## config.mk

```make
export PLATFORM = ihp-sg13g2
export DESIGN_NAME = systolic_result_drain
export DESIGN_NICKNAME = d
export VERILOG_FILES = /design/src/rtl/systolic_result_drain.sv
export SDC_FILE = /design/constraint.sdc
export NUM_CORES = 1
export LEC_CHECK = 0
export BUFFER_PORTS_ARGS = -buffer_cell sg13g2_buf_2
export CELL_PAD_IN_SITES_DETAIL_PLACEMENT = 0
export CELL_PAD_IN_SITES_GLOBAL_PLACEMENT = 1
export CORE_MARGIN = 35
export CORE_UTILIZATION = 38
export DETAILED_ROUTE_END_ITERATION = 10
export PLACE_DENSITY_LB_ADDON = 0.1
export SLEW_MARGIN = 20
export SYNTH_ARGS = -nofsm -noshare
export SYNTH_HDL_FRONTEND = slang
export SYNTH_SLANG_ARGS = --single-unit
export TNS_END_PERCENT = 10
```

## constraint.sdc

```tcl
create_clock -name clk -period 8.15 [get_ports clk]
set_clock_uncertainty 0.1 [all_clocks]
set_input_delay 1.2225 -clock clk [delete_from_list [all_inputs] [get_ports clk]]
set_output_delay 1.2225 -clock clk [all_outputs]
set_load 0.05 [all_outputs]
```

## src/rtl/systolic_result_drain.sv

```systemverilog
// systolic_result_drain: snapshots the 3x3 array result vector on a done rise
// and streams the nine words over valid/ready, flagging dropped frames.
module systolic_result_drain #(
  parameter int N_OUT  = 9,
  parameter int DATA_W = 32,
  parameter int IDX_W  = 4
) (
  input  logic                          clk,
  input  logic                          rst,
  input  logic [N_OUT-1:0][DATA_W-1:0]  out,
  input  logic                          done,
  output logic [DATA_W-1:0]             m_data,
  output logic [IDX_W-1:0]              m_idx,
  output logic                          m_last,
  output logic                          m_valid,
  input  logic                          m_ready,
  output logic                          busy,
  output logic                          overrun,
  input  logic                          clr_overrun,
  output logic [7:0]                    frame_cnt
);
  typedef enum logic {IDLE, STREAM} state_t;
  localparam logic [IDX_W-1:0] LAST = IDX_W'(N_OUT - 1);
  state_t                         state_q, state_d;
  logic                           done_q;
  logic [IDX_W-1:0]               idx_q, idx_d;
  logic [N_OUT-1:0][DATA_W-1:0]   buf_q, buf_d;
  logic                           overrun_q, overrun_d;
  logic [7:0]                     frame_cnt_q, frame_cnt_d;
  logic                           done_rise, xfer, last_xfer, load, drop;
  always_ff @(posedge clk or posedge rst)
    if (rst) state_q <= IDLE;
    else     state_q <= state_d;
  // A final-word transfer frees the buffer in the same cycle, so a coinciding
  // rise reloads it instead of being dropped.
  always_comb begin
    done_rise = done & ~done_q;
    xfer      = (state_q == STREAM) & m_ready;
    last_xfer = xfer & (idx_q == LAST);
    load      = done_rise & ((state_q == IDLE) | last_xfer);
    drop      = done_rise & ~load;
    state_d   = load ? STREAM : last_xfer ? IDLE : state_q;
  end
  always_comb begin
    m_valid   = state_q == STREAM;
    busy      = state_q == STREAM;
    m_data    = (state_q == STREAM) ? buf_q[idx_q] : '0;
    m_idx     = idx_q;
    m_last    = (state_q == STREAM) & (idx_q == LAST);
    overrun   = overrun_q;
    frame_cnt = frame_cnt_q;
  end
  always_comb begin
    idx_d       = load ? '0 : xfer ? ((idx_q == LAST) ? '0 : idx_q + 1'b1) : idx_q;
    buf_d       = load ? out : buf_q;
    overrun_d   = drop | (overrun_q & ~clr_overrun);
    frame_cnt_d = frame_cnt_q + {7'd0, last_xfer};
  end
  always_ff @(posedge clk or posedge rst)
    if (rst) begin
      done_q      <= 1'b0;
      idx_q       <= '0;
      buf_q       <= '0;
      overrun_q   <= 1'b0;
      frame_cnt_q <= '0;
    end else begin
      done_q      <= done;
      idx_q       <= idx_d;
      buf_q       <= buf_d;
      overrun_q   <= overrun_d;
      frame_cnt_q <= frame_cnt_d;
    end
endmodule

```

## ihp-sg13g2_excerpts/config.mk

```make
# Excerpt of ihp-sg13g2/config.mk
# The design's config.mk overrides what is set with ?=.
export DONT_USE_CELLS += \
sg13g2_lgcp_1 \
sg13g2_sighold \
sg13g2_slgcp_1 \
sg13g2_dfrbp_2
export MIN_ROUTING_LAYER    ?= Metal2
export MAX_ROUTING_LAYER    ?= Metal5
```

## ihp-sg13g2_excerpts/tech.lef

```lef
# Excerpt of ihp-sg13g2/lef/sg13g2_tech.lef
LAYER Metal2
  TYPE ROUTING ;
  DIRECTION VERTICAL ;
  PITCH 0.48 ;
  WIDTH 0.20 ;
END Metal2
LAYER Metal3
  TYPE ROUTING ;
  DIRECTION HORIZONTAL ;
  PITCH 0.42 ;
  WIDTH 0.20 ;
END Metal3
LAYER Metal4
  TYPE ROUTING ;
  DIRECTION VERTICAL ;
  PITCH 0.48 ;
  WIDTH 0.20 ;
END Metal4
LAYER Metal5
  TYPE ROUTING ;
  DIRECTION HORIZONTAL ;
  PITCH 0.42 ;
  WIDTH 0.20 ;
END Metal5
# Excerpt of ihp-sg13g2/lef/sg13g2_stdcell.lef
SITE CoreSite
  CLASS CORE ;
  SIZE 0.48 BY 3.78 ;
END CoreSite
```

## ihp-sg13g2_excerpts/setRC.tcl

```tcl
# Excerpt of ihp-sg13g2/setRC.tcl
# kohm/um and pF/um, for estimates until the routed wires are extracted.
set_layer_rc -layer Metal2 -resistance 2.53519E-03 -capacitance 1.69121E-04
set_layer_rc -layer Metal3 -resistance 1.54329E-03 -capacitance 1.82832E-04
set_layer_rc -layer Metal4 -resistance 6.31424E-04 -capacitance 1.66454E-04
set_layer_rc -layer Metal5 -resistance 6.84051E-04 -capacitance 8.57431E-05
set_wire_rc -signal -resistance 2.07259E-03 -capacitance 1.73072E-04
set_wire_rc -clock -resistance 2.48603E-03 -capacitance 1.44812E-04
```

## ihp-sg13g2_excerpts/cells.lib

```liberty
/* An excerpt, not the whole library; the values are those that the flow read. Cells: for some kinds
   of gate, the type with the most total area after synthesis. Some cells of the worst setup path
   after layout are included. Some of that path's arcs have their delay table, in full. Of an arc's
   conditions, only those that set its delay on the path are kept. Everything else is left out. */
/* ihp-sg13g2/lib/sg13g2_stdcell_typ_1p20V_25C.lib */
library (sg13g2_stdcell_typ_1p20V_25C) {
  delay_model : table_lookup;
  capacitive_load_unit (1,pf);
  leakage_power_unit : "1pW";
  time_unit : "1ns";
  voltage_unit : "1V";
  input_threshold_pct_fall : 50;
  input_threshold_pct_rise : 50;
  nom_temperature : 25;
  nom_voltage : 1.2;
  output_threshold_pct_fall : 50;
  output_threshold_pct_rise : 50;
  slew_lower_threshold_pct_fall : 20;
  slew_lower_threshold_pct_rise : 20;
  slew_upper_threshold_pct_fall : 80;
  slew_upper_threshold_pct_rise : 80;
  operating_conditions (sg13g2_stdcell_typ_1p20V_25C) {
    process : 1;
    temperature : 25;
    voltage : 1.2;
  }
  lu_table_template (TIMING_DELAY_7x7ds1) {
    variable_1 : input_net_transition;
    variable_2 : total_output_net_capacitance;
  }
  cell (sg13g2_buf_16) {
    area : 45.36;
    cell_leakage_power : 1385.39;
    pin (X) {
      direction : "output";
      function : "A";
    }
    pin (A) {
      direction : "input";
      capacitance : 0.0170499;
      rise_capacitance : 0.0173358;
      fall_capacitance : 0.016764;
    }
  }
  cell (sg13g2_dfrbpq_1) {
    area : 48.9888;
    cell_leakage_power : 510.516;
    pin (Q) {
      direction : "output";
      function : "IQ";
    }
    pin (CLK) {
      direction : "input";
      capacitance : 0.00276968;
      rise_capacitance : 0.00296935;
      fall_capacitance : 0.00253673;
    }
    pin (D) {
      direction : "input";
      capacitance : 0.00141962;
      rise_capacitance : 0.00140953;
      fall_capacitance : 0.00142972;
    }
    pin (RESET_B) {
      direction : "input";
      capacitance : 0.00508666;
      rise_capacitance : 0.00509659;
      fall_capacitance : 0.00507838;
    }
    ff (IQ,IQN) {
      clear : "RESET_B'";
      clocked_on : "CLK";
      next_state : "D";
    }
  }
  cell (sg13g2_mux2_1) {
    area : 18.144;
    cell_leakage_power : 246.339;
    pin (X) {
      direction : "output";
      function : "(!S*A0)+(S*A1)";
    }
    pin (A0) {
      direction : "input";
      capacitance : 0.00278055;
      rise_capacitance : 0.00282301;
      fall_capacitance : 0.00273808;
    }
    pin (A1) {
      direction : "input";
      capacitance : 0.00288461;
      rise_capacitance : 0.0029269;
      fall_capacitance : 0.00284232;
    }
    pin (S) {
      direction : "input";
      capacitance : 0.00505031;
      rise_capacitance : 0.00509659;
      fall_capacitance : 0.00500403;
    }
  }
  cell (sg13g2_mux4_1) {
    area : 38.1024;
    pin (X) {
      direction : "output";
      function : "(A0*(!S0*!S1))+(A1*(S0*!S1))+(A2*(!S0*S1))+(A3*(S0*S1))";
      timing () {
        related_pin : "S0";
        timing_sense : negative_unate;
        timing_type : combinational;
        when : "(A2 * !A3 * S1)";
        cell_fall (TIMING_DELAY_7x7ds1) {
          index_1 ("0.0186, 0.0966, 0.174, 0.3294, 0.6408, 1.263, 2.5074");
          index_2 ("0.001, 0.0234, 0.039, 0.0648, 0.108, 0.18, 0.3");
          values ( \
            "0.194835, 0.275779, 0.316005, 0.376246, 0.473544, 0.633285, 0.898353", \
            "0.234428, 0.315231, 0.355565, 0.416041, 0.513167, 0.672991, 0.938279", \
            "0.259685, 0.3404, 0.380296, 0.440952, 0.538142, 0.697789, 0.963171", \
            "0.296848, 0.377372, 0.417106, 0.477745, 0.574825, 0.734406, 0.999884", \
            "0.352369, 0.433161, 0.472763, 0.533236, 0.630368, 0.789764, 1.05485", \
            "0.432988, 0.514317, 0.554269, 0.61458, 0.711835, 0.871289, 1.13639", \
            "0.545097, 0.628162, 0.66899, 0.729649, 0.827378, 0.987331, 1.25271" \
          );
        }
      }
    }
    pin (A0) {
      direction : "input";
      capacitance : 0.0027824;
      rise_capacitance : 0.00282588;
      fall_capacitance : 0.00273892;
    }
    pin (A1) {
      direction : "input";
      capacitance : 0.00275974;
      rise_capacitance : 0.00280055;
      fall_capacitance : 0.00271894;
    }
    pin (A2) {
      direction : "input";
      capacitance : 0.00278105;
      rise_capacitance : 0.0028228;
      fall_capacitance : 0.0027393;
    }
    pin (A3) {
      direction : "input";
      capacitance : 0.00284281;
      rise_capacitance : 0.00288339;
      fall_capacitance : 0.00280222;
    }
    pin (S0) {
      direction : "input";
      capacitance : 0.00824878;
      rise_capacitance : 0.00983066;
      fall_capacitance : 0.0066669;
    }
    pin (S1) {
      direction : "input";
      capacitance : 0.00501805;
      rise_capacitance : 0.0050733;
      fall_capacitance : 0.0049628;
    }
  }
  cell (sg13g2_nand2_1) {
    area : 7.2576;
    pin (Y) {
      direction : "output";
      function : "!(A*B)";
      timing () {
        related_pin : "B";
        timing_sense : negative_unate;
        timing_type : combinational;
        cell_fall (TIMING_DELAY_7x7ds1) {
          index_1 ("0.0186, 0.0966, 0.174, 0.3294, 0.6408, 1.263, 2.5074");
          index_2 ("0.001, 0.0234, 0.039, 0.0648, 0.108, 0.18, 0.3");
          values ( \
            "0.0350609, 0.128175, 0.191859, 0.297118, 0.473446, 0.766725, 1.25585", \
            "0.0596944, 0.16506, 0.229528, 0.335047, 0.5114, 0.805367, 1.2942", \
            "0.0739712, 0.196359, 0.264002, 0.370969, 0.547623, 0.84148, 1.33094", \
            "0.0923331, 0.247586, 0.323694, 0.43819, 0.618674, 0.913244, 1.40263", \
            "0.116725, 0.327295, 0.421046, 0.55329, 0.750662, 1.05624, 1.54838", \
            "0.151386, 0.445147, 0.56843, 0.735453, 0.970356, 1.31214, 1.83084", \
            "0.202186, 0.606791, 0.781096, 1.00635, 1.30755, 1.72415, 2.31785" \
          );
        }
      }
    }
    pin (A) {
      direction : "input";
      capacitance : 0.00288593;
      rise_capacitance : 0.00292764;
      fall_capacitance : 0.00284422;
    }
    pin (B) {
      direction : "input";
      capacitance : 0.00297812;
      rise_capacitance : 0.00309603;
      fall_capacitance : 0.0028602;
    }
  }
}
```

; After elaboration in Yosys (flattened, before gate mapping)
; Index checks and enable logic that the tools add are counted.
[totals]
ff_bits = 303
out_inout_bits = 48
elab_cells = 41
[op_classes]
add_sub_neg = 2
n_lt_le_gt_ge = 1
n_eq_ne = 1
n_mux = 8
n_bitwise = 13
reduce_logical = 2
[op_table]
columns = op, n
row1 = $bmux 32 s4, 1
row2 = $mux 32, 2
row3 = $mux 4, 3
row4 = $add 8x1->8, 1
row5 = $and 1x1->1, 7
row6 = $lt 4x5->1 const B, 1
row7 = $add 4x1->4 const B, 1
row8 = $eq 4x4->1 const B, 1
row9 = $not 1->1, 4
row10 = $reduce_bool 2->1, 2
row11 = $mux 1, 2
row12 = $or 1x1->1, 2

; Longest topological paths before layout
[depth]
depth_word = 7
depth_mapped = 8
mapped_depth_nobuf = 4

; Worst setup path after synthesis
; OpenSTA, ideal clock, no wires.
[synth_path]
kind = register to output
start = register idx_q[3], in the netlist m_idx[3]
end = output port m_data[15]
arrival_time_ps = 1364
required_ps = 6827
setup_slack_ps = 5463
path_stages_with_launch = 8
path_buffers = 3
path_cell_list = dfrbpq_1 > buf_8 > nor2b_1 > and3_1 > buf_2 > buf_1 > nand2_1 > nand2_1
[synth_via]
elab_chain_len = 3
[synth_lines]
columns = element, line_no
row1 = from (decl), 26  ; logic [IDX_W-1:0] idx_q, idx_d;
row2 = from (signal assigned), 68  ; idx_q <= idx_d;
row3 = $bmux 32 s4, 47  ; m_data = (state_q == STREAM) ? buf_q[idx_q] : '0;
row4 = $mux 32 (not written as such), 47
row5 = $mux 32, 47
row6 = to (decl), 12  ; output logic [DATA_W-1:0] m_data,
; No other way between the ends. The select of a mux whose other input is x is not followed.

; Worst setup path in the final report
[layout_path]
start = register idx_q[0], in the netlist m_idx[0]
end = output port m_data[18]
; Same word-level chain as after synthesis.

; The excerpt's cells in the synthesized netlist
[synth_cell_usage]
columns = cell, n, area_um2
row1 = dfrbpq_1, 303, 14843.6
row2 = mux2_1, 291, 5279.9
row3 = mux4_1, 64, 2438.6
row4 = buf_16, 32, 1451.5
row5 = nand2_1, 71, 515.3
row6 = types not in the excerpt (22), 117, 1219.9
row7 = total, 878, 25748.8

; Worst setup path after layout, arc by arc
; With extracted wires. A load is pins plus wire; the timer also models wire resistance, so a delay can differ from the table's value at that load.
[layout_path_start]
kind = register to output
launch_clock_arrival_ns = 0.3070
[layout_arcs]
columns = cell, arc, edge_in_out, wire_delay_in_ns, in_slew_ns, load_pF, arc_delay_ns
row1 = dfrbpq_1, CLK to Q, rise to rise, 0.0000, 0.0254, 0.0078, 0.1794
row2 = buf_1, A to X, rise to rise, 0.0001, 0.0418, 0.0624, 0.2330
row3 = buf_1, A to X, rise to rise, 0.0005, 0.2582, 0.0554, 0.2762
row4 = buf_1, A to X, rise to rise, 0.0016, 0.2308, 0.0722, 0.3168
row5 = buf_1, A to X, rise to rise, 0.0025, 0.2975, 0.0678, 0.3193
row6 = buf_1, A to X, rise to rise, 0.0010, 0.2801, 0.0842, 0.3609
row7 = mux4_1, S0 to X, rise to fall, 0.0003, 0.3459, 0.0066, 0.3201
row8 = a22oi_1, B1 to Y, fall to rise, 0.0001, 0.0539, 0.0057, 0.0992
row9 = nand2_1, B to Y, rise to fall, 0.0001, 0.0973, 0.0087, 0.0962
row10 = buf_2, A to X, fall to fall, 0.0001, 0.0663, 0.0576, 0.1568
[layout_path_end]
arrival_time_ns = 2.6727
required_ns = 6.8275
setup_slack_ns = 4.1548

==> results.json <==
{
  "core_area_um2": 66870,
  "dieArea_um2": 109100,
  "area_growth_syn_to_layout_pct": 16.64,
  "synth_top_area_share_pct": 57.65,
  "grt_pass1_vias": 9985,
  "die_y_um": 330.3,
  "hold_class": "register to register",
  "fmax_ghz": 0.2503,
  "routabilityCongestion": 0.5820,
  "grt_max_degree": 9,
  "nWellTaps": 0,
  "critical_path.max_stage_delay_ns": 0.36,
  "setup_viol": 0,
  "worst_slew_pin_slew_ns": 0.4388,
  "synthCells": 878,
  "hold_viol": 0,
  "finalCriticalPeriod_ns": 3.995,
  "final_common_cell": "buf_2",
  "fin_nets": 1629,
  "yosysWarningCount": 1,
  "drc": 0,
  "wl_metal2_mm": 30.52,
  "diodes": 0,
  "final_area_um2": 30030,
  "crit_arrival_ns": 2.67,
  "cpMaxStageDelayCell": "buf_1",
  "path_cells": "buf_1 > buf_1 > buf_1 > buf_1 > buf_1 > mux4_1 > a22oi_1 > nand2_1 > buf_2",
  "dpl_cell_area_um2": 28000,
  "final_layout_size_suffix_gt1_share_pct": 29.32,
  "yosysSeqAreaShare_pct": 57.65,
  "cp.required_ns": 6.83,
  "crit_type": "register to primary output",
  "grt_usage_pct": 7.191,
  "cts_tree": "done",
  "grt_busiest_layer": "Metal2",
  "p_leak_nw": 2536,
  "cts.clk_slew.worst_paths_ns": 0.03,
  "synth_nets": 1171,
  "wl_mm": 61.39,
  "use_metal4_pct": 0,
  "powerDensity_nw_per_um2": 212.2,
  "dr_wl_metal4_um": 154,
  "crit_fanout": 8,
  "worst_path_most_repeated_cell": "buf_1",
  "wl_per_cell_um": 45.91,
  "relSlewSlack_pct": 82.50,
  "num_io_pins": 341,
  "synth_area_per_cell_um2": 29.33,
  "ctsRootBufferMaster": "buf_8",
  "startpoint_type": "register",
  "rsz0062_at_grt": "no",
  "fin_total_pwr_mw": 6.373,
  "gr-total-overflow": 0,
  "hold_buffers": 0,
  "synth_cell_types": 27,
  "viasPerCell": 6.291,
  "ys_ff_latch": 303,
  "rows": 68,
  "start_util_pct": 38.51,
  "min_to": "frame_cnt[7]",
  "cts_setup_buffers": 0,
  "cts_sinks": 303,
  "r2r_start": "m_idx[3]",
  "grt_pass1_wl_mm": 85.49,
  "end_kind": "primary output",
  "dp.final_hpwl_mm": 50.69,
  "hold_path_startpoint": "frame_cnt[7]",
  "syn_area_um2": 25750,
  "ant_nets": 0,
  "hold_ws_ns": 0.1704,
  "fin_util_pct": 44.91,
  "metal2_usage_pct": 15.87,
  "antenna_found_initial": 0,
  "dr.pass1.iters": 4,
  "htree_levels": 3,
  "synth_flop_cell": "dfrbpq_1",
  "grtUsagemetal3_pct": 13.11,
  "io_buffers": 340,
  "final_cell_mix": "buf_2 (340), dfrbpq_1 (303), mux2_1 (291)",
  "worst_r2r_path_depth": 10,
  "yosysTopAreaCell": "dfrbpq_1",
  "setup_tns_ns": 0,
  "drv_fanout": 0,
  "synthTopCellsByArea": "dfrbpq_1 (58%), mux2_1 (21%), mux4_1 (9.5%)",
  "drv_cap": 0,
  "first_iter_violations": 259,
  "ir_drop_uv": 3938,
  "r2r_setup_slack_ns": 5.65,
  "holdPathStages": 1,
  "clk_latency_ns": 0.31,
  "vias": 8411,
  "fin_crit_sh_pct": 49.02,
  "status": "finished clean",
  "finalMaxSlewViolations": 0,
  "clk_path_buf_depth": 3,
  "metal3_length_mm": 30.72,
  "cts-buffers-inserted": 47,
  "rr_endpoint": "buf_q[286]",
  "cts_resized": 0,
  "die_x_um": 330.3
}
[sequential cells by signal (all words and copies together) (netlist names)]
signal / cells
buf_q: 288
frame_cnt: 8
m_idx: 4
busy: 1
done_q: 1
overrun: 1
[critical path: cells and delay by family (launching register included)]
kind	cells	cell delay (ns)
buffers and inverters	6	1.67
multiplexers	1	0.32
flip-flops	1	0.18
AO/OA/AOI/OAI	1	0.10
AND/OR/NAND/NOR	1	0.10
[kinds of logic after synthesis]
kind of cell / synth area share (%)
XOR/XNOR: 0.4510
flip-flops: 57.65
AO/OA/AOI/OAI: 1.750
AND/OR/NAND/NOR: 3.037
buffers and inverters: 7.138
multiplexers: 29.98
[metal layers]
layer | up-vias | share of wire, %
Metal1 | 4471 | -
Metal2 | 3926 | 50
Metal3 | 14 | 50
Metal4 | 0 | 0.25
Metal5 | - | 0
[cells in the mapped netlist (4+ instances only)]
| library cell | instances |
|---|---|
| dfrbpq_1 | 303 |
| mux2_1 | 291 |
| nand2_1 | 71 |
| mux4_1 | 64 |
| buf_16 | 32 |
| a22oi_1 | 31 |
| buf_2 | 15 |
| buf_1 | 11 |
| a21oi_1 | 6 |
| and2_1 | 6 |
| inv_1 | 6 |
| nand4_1 | 6 |
| xnor2_1 | 6 |
| o21ai_1 | 5 |
| buf_8 | 4 |
[area by class of cell]
| class | count | area, µm² |
|---|---|---|
| inverters | 6 | 32.66 |
| repair buffers | 474 | 4057 |
| clock inverters | 1 | 5.443 |
| fillers | 3741 | 36840 |
| multi-input cells | 504 | 9068 |
| clock buffers | 49 | 2027 |
| flip-flops and latches | 303 | 14840 |
[where the power goes]
| group | switching (mW) | internal, mW |
|---|---|---|
| clock | 0.430 | 0.792 |
| sequential | 0.249 | 3.01 |
| combinational | 0.898 | 0.997 |
[how the worst max path moves through the flow]
stage	start	endpoint	slack (ns)	cells after the start
3_5_place_dp	m_idx[0]	m_data[18]	4.44	9
2_1_floorplan	rst	buf_q[0]	1.51	1
4_1_cts	m_idx[0]	m_data[18]	4.06	9
5_1_grt	m_idx[0]	m_data[18]	3.90	9
6_report	m_idx[0]	m_data[18]	4.15	9
3_3_place_gp	m_idx[0]	m_data[18]	4.52	9
[metrics by stage]
| stage | setup WS [ns] | std cells |
|---|---|---|
| floorplan | 1.510 | 878 |
| global placement | 4.523 | 1287 |
| detailed placement | 4.438 | 1287 |
| CTS | 4.055 | 1337 |
| global route | 3.901 | 1337 |
| finish | 4.155 | 1337 |
No activity file was read; power rests on OpenSTA's default activity.
